===== src/rtl/imem_loader_if.sv =====
// imem_loader_if: byte-stream input and instruction RAM write port of the boot loader
interface imem_loader_if #(
    parameter int width       = 16,
    parameter int iaddr_width = 10
);
    logic                   in_valid;
    logic [7:0]             in_data;
    logic                   in_ready;
    logic [iaddr_width-1:0] imem_addr;
    logic [width-1:0]       imem_data;
    logic                   imem_write;
    modport master (output in_valid, in_data, input in_ready, imem_addr, imem_data, imem_write);
    modport slave  (input in_valid, in_data, output in_ready, imem_addr, imem_data, imem_write);
endinterface


===== src/rtl/imem_loader.sv =====
// imem_loader: receives a framed, checksummed program image and writes it into instruction RAM,
// holding the CPU in reset until a good image has loaded
module imem_loader #(
    parameter int         width       = 16,
    parameter int         iaddr_width = 10,
    parameter logic [7:0] SYNC        = 8'hA5
) (
    input  logic         clk,
    input  logic         reset_n,
    imem_loader_if.slave bus,
    output logic         cpu_reset,
    output logic         busy,
    output logic         done,
    output logic         error
);
    typedef enum logic [2:0] {WAIT_SYNC, LEN_LO, LEN_HI, DATA_LO, DATA_HI, CSUM, RUN} state_t;
    localparam int cw = iaddr_width + 1;
    state_t          state, state_n;
    logic [7:0]      len_lo, lo, csum;
    logic [cw-1:0]   cnt, len, cnt_inc;
    logic [15:0]     n;
    logic            ready, xfer, is_sync, too_long, csum_ok;
    assign ready        = 1'b1;
    assign bus.in_ready = ready;
    assign xfer         = bus.in_valid && ready;
    assign is_sync      = bus.in_data == SYNC;
    assign n            = {bus.in_data, len_lo};
    assign too_long     = 32'(n) > (32'd1 << iaddr_width);
    assign cnt_inc      = cnt + 1'b1;
    assign csum_ok      = bus.in_data == csum;
    assign busy         = state != WAIT_SYNC && state != RUN;
    always_ff @(posedge clk or negedge reset_n)
        if (!reset_n) state <= WAIT_SYNC;
        else          state <= state_n;
    always_comb begin
        state_n = state;
        if (xfer)
            case (state)
                WAIT_SYNC, RUN: state_n = is_sync ? LEN_LO : state;
                LEN_LO:         state_n = LEN_HI;
                LEN_HI:         state_n = too_long ? WAIT_SYNC : n == 16'd0 ? CSUM : DATA_LO;
                DATA_LO:        state_n = DATA_HI;
                DATA_HI:        state_n = cnt_inc == len ? CSUM : DATA_LO;
                CSUM:           state_n = csum_ok ? RUN : WAIT_SYNC;
                default:        state_n = WAIT_SYNC;
            endcase
    end
    // The RAM write is a pipeline stage one cycle behind the high byte, so input never stalls
    always_ff @(posedge clk or negedge reset_n)
        if (!reset_n) begin
            cpu_reset      <= 1'b1;
            done           <= 1'b0;
            error          <= 1'b0;
            csum           <= '0;
            cnt            <= '0;
            len            <= '0;
            len_lo         <= '0;
            lo             <= '0;
            bus.imem_write <= 1'b0;
            bus.imem_addr  <= '0;
            bus.imem_data  <= '0;
        end else begin
            cpu_reset      <= state_n != RUN;
            bus.imem_write <= 1'b0;
            if (xfer)
                case (state)
                    WAIT_SYNC, RUN: if (is_sync) begin
                        csum  <= '0;
                        cnt   <= '0;
                        done  <= 1'b0;
                        error <= 1'b0;
                    end
                    LEN_LO: begin
                        len_lo <= bus.in_data;
                        csum   <= csum ^ bus.in_data;
                    end
                    LEN_HI: begin
                        len   <= n[cw-1:0];
                        csum  <= csum ^ bus.in_data;
                        error <= too_long;
                    end
                    DATA_LO: begin
                        lo   <= bus.in_data;
                        csum <= csum ^ bus.in_data;
                    end
                    DATA_HI: begin
                        csum           <= csum ^ bus.in_data;
                        cnt            <= cnt_inc;
                        bus.imem_write <= 1'b1;
                        bus.imem_addr  <= cnt[iaddr_width-1:0];
                        bus.imem_data  <= width'({bus.in_data, lo});
                    end
                    CSUM: begin
                        done  <= csum_ok;
                        error <= !csum_ok;
                    end
                    default: ;
                endcase
        end
endmodule


===== src/flat_wrapper.sv =====
// flat-port wrapper written by rule: the top's interface ports become plain ports
module imem_loader_flat 
#(
    parameter int         width       = 16,
    parameter int         iaddr_width = 10,
    parameter logic [7:0] SYNC        = 8'hA5
)
  (clk, reset_n, cpu_reset, busy, done, error, bus_in_valid, bus_in_data, bus_in_ready, bus_imem_addr, bus_imem_data, bus_imem_write);
  imem_loader_if #(.width(width), .iaddr_width(iaddr_width)) bus_i ();
  input  logic clk;
  input  logic reset_n;
  output logic cpu_reset;
  output logic busy;
  output logic done;
  output logic error;
  input wire logic [$bits(bus_i.in_valid)-1:0] bus_in_valid;
  input wire logic [$bits(bus_i.in_data)-1:0] bus_in_data;
  output wire logic [$bits(bus_i.in_ready)-1:0] bus_in_ready;
  output wire logic [$bits(bus_i.imem_addr)-1:0] bus_imem_addr;
  output wire logic [$bits(bus_i.imem_data)-1:0] bus_imem_data;
  output wire logic [$bits(bus_i.imem_write)-1:0] bus_imem_write;
  assign bus_i.in_valid = bus_in_valid;
  assign bus_i.in_data = bus_in_data;
  assign bus_in_ready = bus_i.in_ready;
  assign bus_imem_addr = bus_i.imem_addr;
  assign bus_imem_data = bus_i.imem_data;
  assign bus_imem_write = bus_i.imem_write;
  imem_loader #(.width(width), .iaddr_width(iaddr_width), .SYNC(SYNC)) u_core (.clk(clk), .reset_n(reset_n), .bus(bus_i), .cpu_reset(cpu_reset), .busy(busy), .done(done), .error(error));
endmodule

===== config.mk =====
export PLATFORM = ihp-sg13g2
export DESIGN_NAME = imem_loader_flat
export DESIGN_NICKNAME = d
export VERILOG_FILES = /design/src/rtl/imem_loader_if.sv /design/src/rtl/imem_loader.sv /design/src/flat_wrapper.sv
export SDC_FILE = /design/constraint.sdc
export NUM_CORES = 1
export LEC_CHECK = 0
export BUFFER_PORTS_ARGS = -buffer_cell sg13g2_buf_4
export CORE_UTILIZATION = 40
export DETAILED_ROUTE_END_ITERATION = 10
export PLACE_DENSITY_LB_ADDON = 0.15
export SYNTH_ARGS = -nofsm -noshare
export SYNTH_HDL_FRONTEND = slang
export SYNTH_SLANG_ARGS = --single-unit

===== constraint.sdc =====
create_clock -name clk -period 2.1 [get_ports clk]
set_input_delay 0.105 -clock clk [delete_from_list [all_inputs] [get_ports clk]]
set_output_delay 0.105 -clock clk [all_outputs]
set_load 0.03 [all_outputs]

==> reports/summary.txt, run 1 <==
Final setup fails: 0
Layout cell share with drive strength beyond 1: 14.3%
Row count: 35
Fmax: 584 MHz
Via-per-instance ratio: 6.46
Top delay family on crit path: simple AND/OR/NAND/NOR gates
Final period util: 81.5%
N_taps: 0
Min Tclk post-route: 1710 ps
Worst-Skew Late Latency: 330 ps
Initial antenna violation count: 0
Largest net degree at the start of global routing: 17
Arr. time, crit path: 1900 ps
Reg2reg start: u_core.cnt[2]
Clock Tree Root: buf_4
Top post-synthesis cells by area: dfrbpq_1, mux2_1, o21ai_1, nor2_1, xor2_1
Share of the synthesized area in the top cell type: 53.6%
Hold Crit Start: bus_in_valid
CP Launch Type: register
Vias in the first global route: 3,158
Drt drc: 0
Initial Util: 40.7%
CP required: 2290 ps
Post-layout net count: 473
IO Port Bufs: 41
GRT Util Overall: 6.34%
Die width: 169 um
Fill count: 996
Post-route ant nets: 0
Die Footprint: 28,700 um^2
GPL Wtd Cong: 0.486
Drt pass-1 iters: 4
Synthesized area per cell: 18.9 um^2
Drt total wl: 12,700 um
Average wire per standard cell: 27.6 um
Worst Hold Depth: 3
Area of the multi-input gates: 3020 um^2
Reg clk slew, reported paths: 40 ps
Slew Viols, Final: 0
Core Area: 17,700 um^2
Setup CP Type: register to register
Min-Delay Path Class: input port to register
First-pass GRT wire length: 20,600 um
Setup WS pre-CTS: 398 ps
Seq/Total Area, Yosys: 53.6%
Maximum vdd ir drop: 11,300 uV
Syn Std Cell Area: 7220 um^2
Cells after Synth: 382
Clk_skew: 4.92 ps
Cell breakdown of the critical path: nand4_1, buf_1, nor3_1, o21ai_1, a221oi_1, a21oi_2, nor4_2
Leakage Power: 643 nW
Register Area: 3870 um^2
Setup ws final: 388 ps
CTS tree: built
Cells on worst reg2reg path: 7
Layout area overhead: 16.0%
# clock sinks: 79
Crit path largest cell delay: 380 ps
Post-DP HPWL: 9390 um
Final Power: 5.35 mW
Die H: 169 um
H-tree Lvls: 4
Reg2reg end: u_core.cpu_reset
Hold Fails Final Rpt: 0
Diodes inserted: 0
FF-to-FF setup slack: 390 ps
Netlist cell types: 34
Setup crit end kind: register
Number of buffers created by CTS: 17
Initial drt markers: 137
Clk buf depth: 2
Max-fanout violation count: 1
CP max FO: 7
Final std cells w/o fill: 461
Syn nets: 393
Register bit count reported by yosys: 79
Critical path's slowest cell: nand4_1
Slew margin rel.: 84.7%
Status: finished with violations
Final TNS setup: 0 ps
Hold endpoint: u_core.state[0]
Num ports: 43
Hold Slack: 23.7 ps
RSZ-0062 raised after global routing: no
Max-cap viol count: 0
Failing checks: fanout limit
Inst Count DP: 434
Total congestion overflow: 0
Slew at the pin closest to its max-slew limit: 383 ps
Warning count from the yosys run: 1
Power density over the cells: 639 nW/um^2
Via Count: 2,976
Area leader, netlist: dfrbpq_1
CP Buf/Inv Count: 1
## routing by layer
metal   routed length [um]  vias to the layer above  share of wire [%]  track usage (%)
Metal3                5910                       55                 46             10.2
Metal4                 300                        0                2.4           0.0796
Metal1                   -                     1553                  -                -
Metal2                6520                     1368                 51             15.6
Metal5                   0                        -                  0                0
## tightest hold or removal path, stage by stage
cell and delay (ps):
buf_4 80, xnor2_1 70, nor3_1 50
## what timing repair did
action,CTS,global route
hold buffers,9,0
resized for setup,0,0
setup buffers,0,0
hold endpoints to repair,24,0
setup endpoints to repair,0,0
## cells by family after synthesis
family / synth area share, %
muxes: 13.7
other: 0.101
DFF: 53.6
AOI/OAI and AO/OA: 9.80
xor gates and xnor gates: 3.02
buffers and inverters: 4.42
and+or+nand+nor: 15.4
## through the flow
step	area [um^2]	utilization [%]
6_report	8370	47.3
2_1_floorplan	7220	-
3_3_place_gp	7830	44.2
4_1_cts	8370	47.3
3_5_place_dp	7830	44.2
5_1_grt	8370	47.3
## worst max path at each step
stage | cells past startpoint | slack [ps] | end | start
2_1_floorplan | 8 | 810 | u_core.cpu_reset | u_core.cnt[3]
3_3_place_gp | 7 | 490 | u_core.cpu_reset | u_core.cnt[2]
3_5_place_dp | 7 | 400 | u_core.cpu_reset | u_core.cnt[2]
4_1_cts | 7 | 390 | u_core.cpu_reset | u_core.cnt[2]
5_1_grt | 7 | 190 | u_core.cpu_reset | u_core.cnt[2]
6_report | 7 | 390 | u_core.cpu_reset | u_core.cnt[2]
## cell usage in the layout, fill, tap and decap left out, types with 3 or more instances in the layout
cell type	netlist	final
a21oi_1	17	17
dlygate4sd3_1	0	9
xnor2_1	3	3
nor3_1	9	9
nor2b_1	12	12
nor2_1	25	25
xor2_1	12	12
nand2_1	19	19
buf_1	17	37
mux2_2	3	3
nand3_1	9	9
buf_4	1	42
inv_1	12	13
a221oi_1	3	3
a22oi_1	3	3
a21o_1	5	5
mux2_1	51	51
nand4_1	6	6
nor4_1	5	5
and4_1	5	5
buf_8	3	16
and2_1	8	8
or2_1	5	5
o21ai_1	44	44
dfrbpq_1	79	79
nand2b_1	12	12
## final cells by class
class                      instances  area share [%]
clock buffer                      17            4.68
clock inverter                     1          0.0650
inverter                          12           0.780
multi-input combinational        264            36.1
sequential                        79            46.2
tie                                1          0.0867
timing repair buffer              87            12.1
## report_power, final
part	total, mW	switching (mW)	internal (mW)
clock network	0.953	0.378	0.575
logic	1.40	0.693	0.703
registers	3.00	0.231	2.77
total	5.35	1.30	4.04
## flip-flops by register name, indices dropped and copies added, names as in the netlist
signal                 cells
u_core.bus.imem_data      16
u_core.cnt                11
u_core.len                11
u_core.bus.imem_addr      10
u_core.csum                8
u_core.len_lo              8
u_core.lo                  8
u_core.state               3
u_core.bus.imem_write      1
u_core.cpu_reset           1
u_core.done                1
u_core.error               1
## Yosys cell counts
library cell and n:
nor3_2 1, nor3_1 9, xnor2_1 3, inv_1 12, and3_1 1, a21oi_1 17
buf_4 1, buf_8 3, a21o_1 5, and4_1 5, nand2b_1 12, nor2b_1 12
or2_1 5, a22oi_1 3, and2_1 8, nor2_1 25, nor4_2 1, buf_1 17
or4_1 1, o21ai_1 44, buf_2 5, or2_2 2, xor2_1 12, nor4_1 5
mux2_1 51, nand4_1 6, mux2_2 3, dfrbpq_1 79, nand3b_1 1, tiehi 1
nand3_1 9, nand2_1 19, a21oi_2 1, a221oi_1 3
No activity file was read; power rests on OpenSTA's default activity.
==> run 2, diff against run 1 <==
==> constraint.sdc (replaced) <==
create_clock -name clk -period 1.5 [get_ports clk]
set_input_delay 0.075 -clock clk [delete_from_list [all_inputs] [get_ports clk]]
set_output_delay 0.075 -clock clk [all_outputs]
set_load 0.03 [all_outputs]
==> reports/summary.txt, run 2 (same netlist as run 1, synthesis figures left out) <==
Placed inst area: 7900 um^2
Setup CP Type: register to register
Slew at the pin closest to its max-slew limit: 329 ps
Die H: 169 um
Most frequent cells in the layout: dfrbpq_1, mux2_1, o21ai_1, buf_4, buf_1
Final TNS setup: 0 ps
Post-DP HPWL: 9370 um
Finished Cell Area: 8490 um^2
Min Tclk post-route: 1410 ps
Clk_skew: 7.86 ps
Final Power: 7.53 mW
Initial Util: 40.7%
Maximum vdd ir drop: 8140 uV
Metal3 Use GR: 10.1%
Row count: 35
CP Launch Type: register
Via-per-instance ratio: 6.26
Area of the multi-input gates: 3030 um^2
CTS tree: built
Most crowded layer after global routing: Metal2
Die width: 169 um
Max reg flops: 16
Layout area overhead: 17.6%
Core Area: 17,700 um^2
Number of buffers created by CTS: 17
Leakage Power: 637 nW
Most common cell after layout, fill and taps aside: dfrbpq_1
CP required: 1700 ps
First-pass GRT wire length: 20,400 um
# clock sinks: 79
Grt Metal4 use: 0%
Failing checks: fanout limit
Fill count: 997
Hold Fails Final Rpt: 0
Largest net degree at the start of global routing: 17
IO Port Bufs: 41
Biggest regs: u_core.bus.imem_data (16), u_core.cnt (11), u_core.len (11)
Post-route ant nets: 0
Top reg by flops: u_core.bus.imem_data
Worst-Skew Late Latency: 330 ps
FF-to-FF setup slack: 90 ps
N_taps: 0
Drt total wl: 12,700 um
H-tree Lvls: 4
Die Footprint: 28,700 um^2
Final period util: 93.7%
GPL Wtd Cong: 0.485
Status: finished with violations
Max-cap viol count: 0
Reg clk slew, reported paths: 30 ps
Num ports: 43
Drt drc: 0
Final setup fails: 0
CP max FO: 6
Total congestion overflow: 0
Vias in the first global route: 3,161
Clk buf depth: 2
Fmax: 711 MHz
Power density over the cells: 888 nW/um^2
Min-Delay Path Class: register to register
Average wire per standard cell: 27.0 um
Max-fanout violation count: 1
Metal2 usage: 15.5%
Slew margin rel.: 86.9%
Drt pass-1 iters: 4
GRT Util Overall: 6.27%
Setup crit end kind: register
Clock Tree Root: buf_4
Register Area: 3870 um^2
Diodes inserted: 0
Arr. time, crit path: 1600 ps
Via Count: 2,950
Initial antenna violation count: 0
Post-layout net count: 483
Initial drt markers: 144
Slew Viols, Final: 0
Final core occ: 47.9%
Layout cell share with drive strength beyond 1: 16.3%
==> run 2: changes by cell type in the layout (fill, tap and decap cells not counted), sizes merged <==
cell | before | now
dlygate4sd3 | 9 | 10
buf | 95 | 104
==> run 2: where the power goes <==
part	switching, mW	internal [mW]	total (mW)
logic	0.972	1.01	1.98
registers	0.321	3.87	4.19
clock network	0.549	0.805	1.36
==> run 2: worst max-delay path: stages, from the launching register on <==
cell      delay, ps
dfrbpq_1        180
nand4_1         130
buf_4           120
buf_1           120
nor4_1          170
a21oi_1          60
a221oi_1        220
a21oi_2         120
nor4_2          140
==> run 2: final timing paths <==
path,cells after the start,end,start
min reg2reg,2,u_core.bus.imem_addr[0],u_core.bus.imem_addr[0]
max reg2reg,8,u_core.cpu_reset,u_core.cnt[3]
min in group asynchronous,2,u_core.len_lo[4],reset_n
max,8,u_core.cpu_reset,u_core.cnt[3]
min,2,u_core.bus.imem_addr[0],u_core.bus.imem_addr[0]
max in group asynchronous,4,u_core.len[2],reset_n
==> run 2: per-layer routing <==
layer | wire, um | vias to the layer above
Metal2 | 6710 | 1352
Metal3 | 5890 | 33
Metal4 | 134 | 0
Metal5 | 0 | -
Metal1 | - | 1565
==> run 2: stage by stage <==
| step | worst slack [ps] | hold slack [ps] | std cells |
|---|---|---|---|
| 2_1_floorplan | 211 | 172 | 382 |
| 6_report | 94.2 | 301 | 471 |
| 3_3_place_gp | 62.5 | 294 | 442 |
| 3_5_place_dp | 35.4 | 296 | 442 |
| 5_1_grt | -13.2 | 315 | 471 |
| 4_1_cts | 21.7 | 307 | 470 |
==> run 2: final cells by class <==
cell class | instances | share of cell area (%)
Clock buffer | 17 | 4.62
Clock inverter | 1 | 0.0641
Inverter | 12 | 0.770
Multi-Input combinational cell | 264 | 35.7
Sequential cell | 79 | 45.6
Tie cell | 1 | 0.0855
Timing Repair Buffer | 97 | 13.2
==> run 2: repair_timing <==
item | in CTS | in global routing
setup endpoints to repair | 0 | 3
setup buffers | 0 | 1
hold buffers | 10 | 0
endpoints found under the hold margin | 30 | 0
gates resized for setup | 0 | 4
==> run 3, diff against run 2 <==
--- a/config.mk
+++ b/config.mk
@@ -8,6 +8,7 @@
 export BUFFER_PORTS_ARGS = -buffer_cell sg13g2_buf_4
 export CORE_UTILIZATION = 40
 export DETAILED_ROUTE_END_ITERATION = 10
+export MAX_ROUTING_LAYER = Metal4
 export PLACE_DENSITY_LB_ADDON = 0.15
 export SYNTH_ARGS = -nofsm -noshare
 export SYNTH_HDL_FRONTEND = slang
==> reports/summary.txt, run 3 (same netlist as run 1, synthesis figures left out) <==
Clk_skew: 8.22 ps
Vias in the first global route: 3,162
Die width: 169 um
Critical path's slowest cell: a221oi_1
Post-layout net count: 483
Via-per-instance ratio: 6.30
Power density over the cells: 887 nW/um^2
Reg2reg end: u_core.cpu_reset
Crit path largest cell delay: 220 ps
Worst-Skew Late Latency: 330 ps
CP max FO: 6
Arr. time, crit path: 1600 ps
Min-Delay Path Class: register to register
Die Footprint: 28,700 um^2
Setup crit end kind: register
Diodes inserted: 0
Average wire per standard cell: 26.9 um
GRT Util Overall: 8.68%
Fmax: 710 MHz
Leakage Power: 637 nW
Max reg flops: 16
Number of buffers created by CTS: 17
Min Tclk post-route: 1410 ps
# clock sinks: 79
Biggest regs: u_core.bus.imem_data (16), u_core.cnt (11), u_core.len (11)
Slew at the pin closest to its max-slew limit: 327 ps
N_taps: 0
Failing checks: fanout limit
Final TNS setup: 0 ps
Post-DP HPWL: 9370 um
Maximum vdd ir drop: 8120 uV
Clock Tree Root: buf_4
Setup crit start: u_core.cnt[3]
IO Port Bufs: 41
Hold Crit Start: u_core.bus.imem_addr[0]
Drt pass-1 iters: 4
Drt total wl: 12,700 um
Num ports: 43
Initial antenna violation count: 0
First-pass GRT wire length: 20,400 um
Final std cells w/o fill: 471
Largest net degree at the start of global routing: 17
Slew Viols, Final: 0
Reg2reg start: u_core.cnt[3]
Clk buf depth: 2
Max-cap viol count: 0
Top reg by flops: u_core.bus.imem_data
Most frequent cells in the layout: dfrbpq_1, mux2_1, o21ai_1, buf_4, buf_1
Die H: 169 um
Layout area overhead: 17.6%
Critical path capture point: u_core.cpu_reset
Initial drt markers: 136
Core Area: 17,700 um^2
Slew margin rel.: 87.0%
CP required: 1690 ps
Max-fanout violation count: 1
Status: finished with violations
Most common cell after layout, fill and taps aside: dfrbpq_1
FF-to-FF setup slack: 90 ps
Cell breakdown of the critical path: nand4_1, buf_4, buf_1, nor4_1, a21oi_1, a221oi_1, a21oi_2, nor4_2
Fill count: 997
Hold Fails Final Rpt: 0
Reg clk slew, reported paths: 30 ps
CTS tree: built
Setup CP Type: register to register
Total congestion overflow: 0
Post-route ant nets: 0
Drt drc: 0
Area of the multi-input gates: 3030 um^2
Cells on worst reg2reg path: 8
H-tree Lvls: 4
GPL Wtd Cong: 0.600
Layout cell share with drive strength beyond 1: 16.3%
Register Area: 3870 um^2
Initial Util: 40.7%
CP Launch Type: register
Via Count: 2,968
Row count: 35
Final period util: 94.0%
Inst Count DP: 442
Final setup fails: 0
[run 3: layout make-up]
class / instances / share of cell area [%]
clock buffers: 17 / 4.62
clock inverters: 1 / 0.0641
inverters: 12 / 0.770
multi-input cells: 264 / 35.7
flip-flops and latches: 79 / 45.6
tie cells: 1 / 0.0855
repair buffers: 97 / 13.2
[run 3: worst min-delay path by stage]
stage	endpoint	slack (ps)	cells after the start
finish	u_core.bus.imem_addr[0]	300	2
global route	u_core.len_lo[4]	310	2
CTS	u_core.bus.imem_addr[0]	310	2
detailed placement	u_core.lo[6]	300	1
global placement	u_core.csum[6]	290	3
floorplan	u_core.bus.imem_addr[0]	170	0
[run 3: timing repair]
item	in CTS	in global routing
gates resized for setup	0	4
endpoints found under the hold margin	30	0
hold buffers	10	0
setup buffers	0	1
setup endpoints to repair	0	3
[run 3: power breakdown]
| group | internal (mW) | switching (mW) | total (mW) |
|---|---|---|---|
| sequential | 3.87 | 0.318 | 4.19 |
| clock | 0.805 | 0.547 | 1.35 |
| combinational | 1.01 | 0.971 | 1.98 |
| total | 5.69 | 1.84 | 7.52 |
[run 3: worst max-delay path: cells and delay by family (launching register included)]
family                 cells  cell delay (ps)
AND/OR/NAND/NOR            3              450
buffers and inverters      2              240
AO/OA/AOI/OAI              3              400
flip-flops                 1              180
[run 3: stage by stage]
step	total power, mW	worst slack, ps	instance area (um^2)	hold WS (ps)	util, %
3_3_place_gp	6.16	62.5	7900	294	44.6
3_5_place_dp	6.20	35.4	7900	296	44.6
6_report	7.52	90.7	8490	301	47.9
4_1_cts	7.58	21.7	8460	307	47.8
2_1_floorplan	5.55	211	7220	172	-
5_1_grt	7.90	-12.8	8490	315	47.9
[run 3: routing by layer]
metal	wire [um]	up-vias	track usage (%)	share of wire [%]
Metal3	5860	42	10.1	46
Metal1	-	1566	-	-
Metal5	0	-	-	0
Metal2	6650	1360	15.5	52
Metal4	168	0	0	1.3
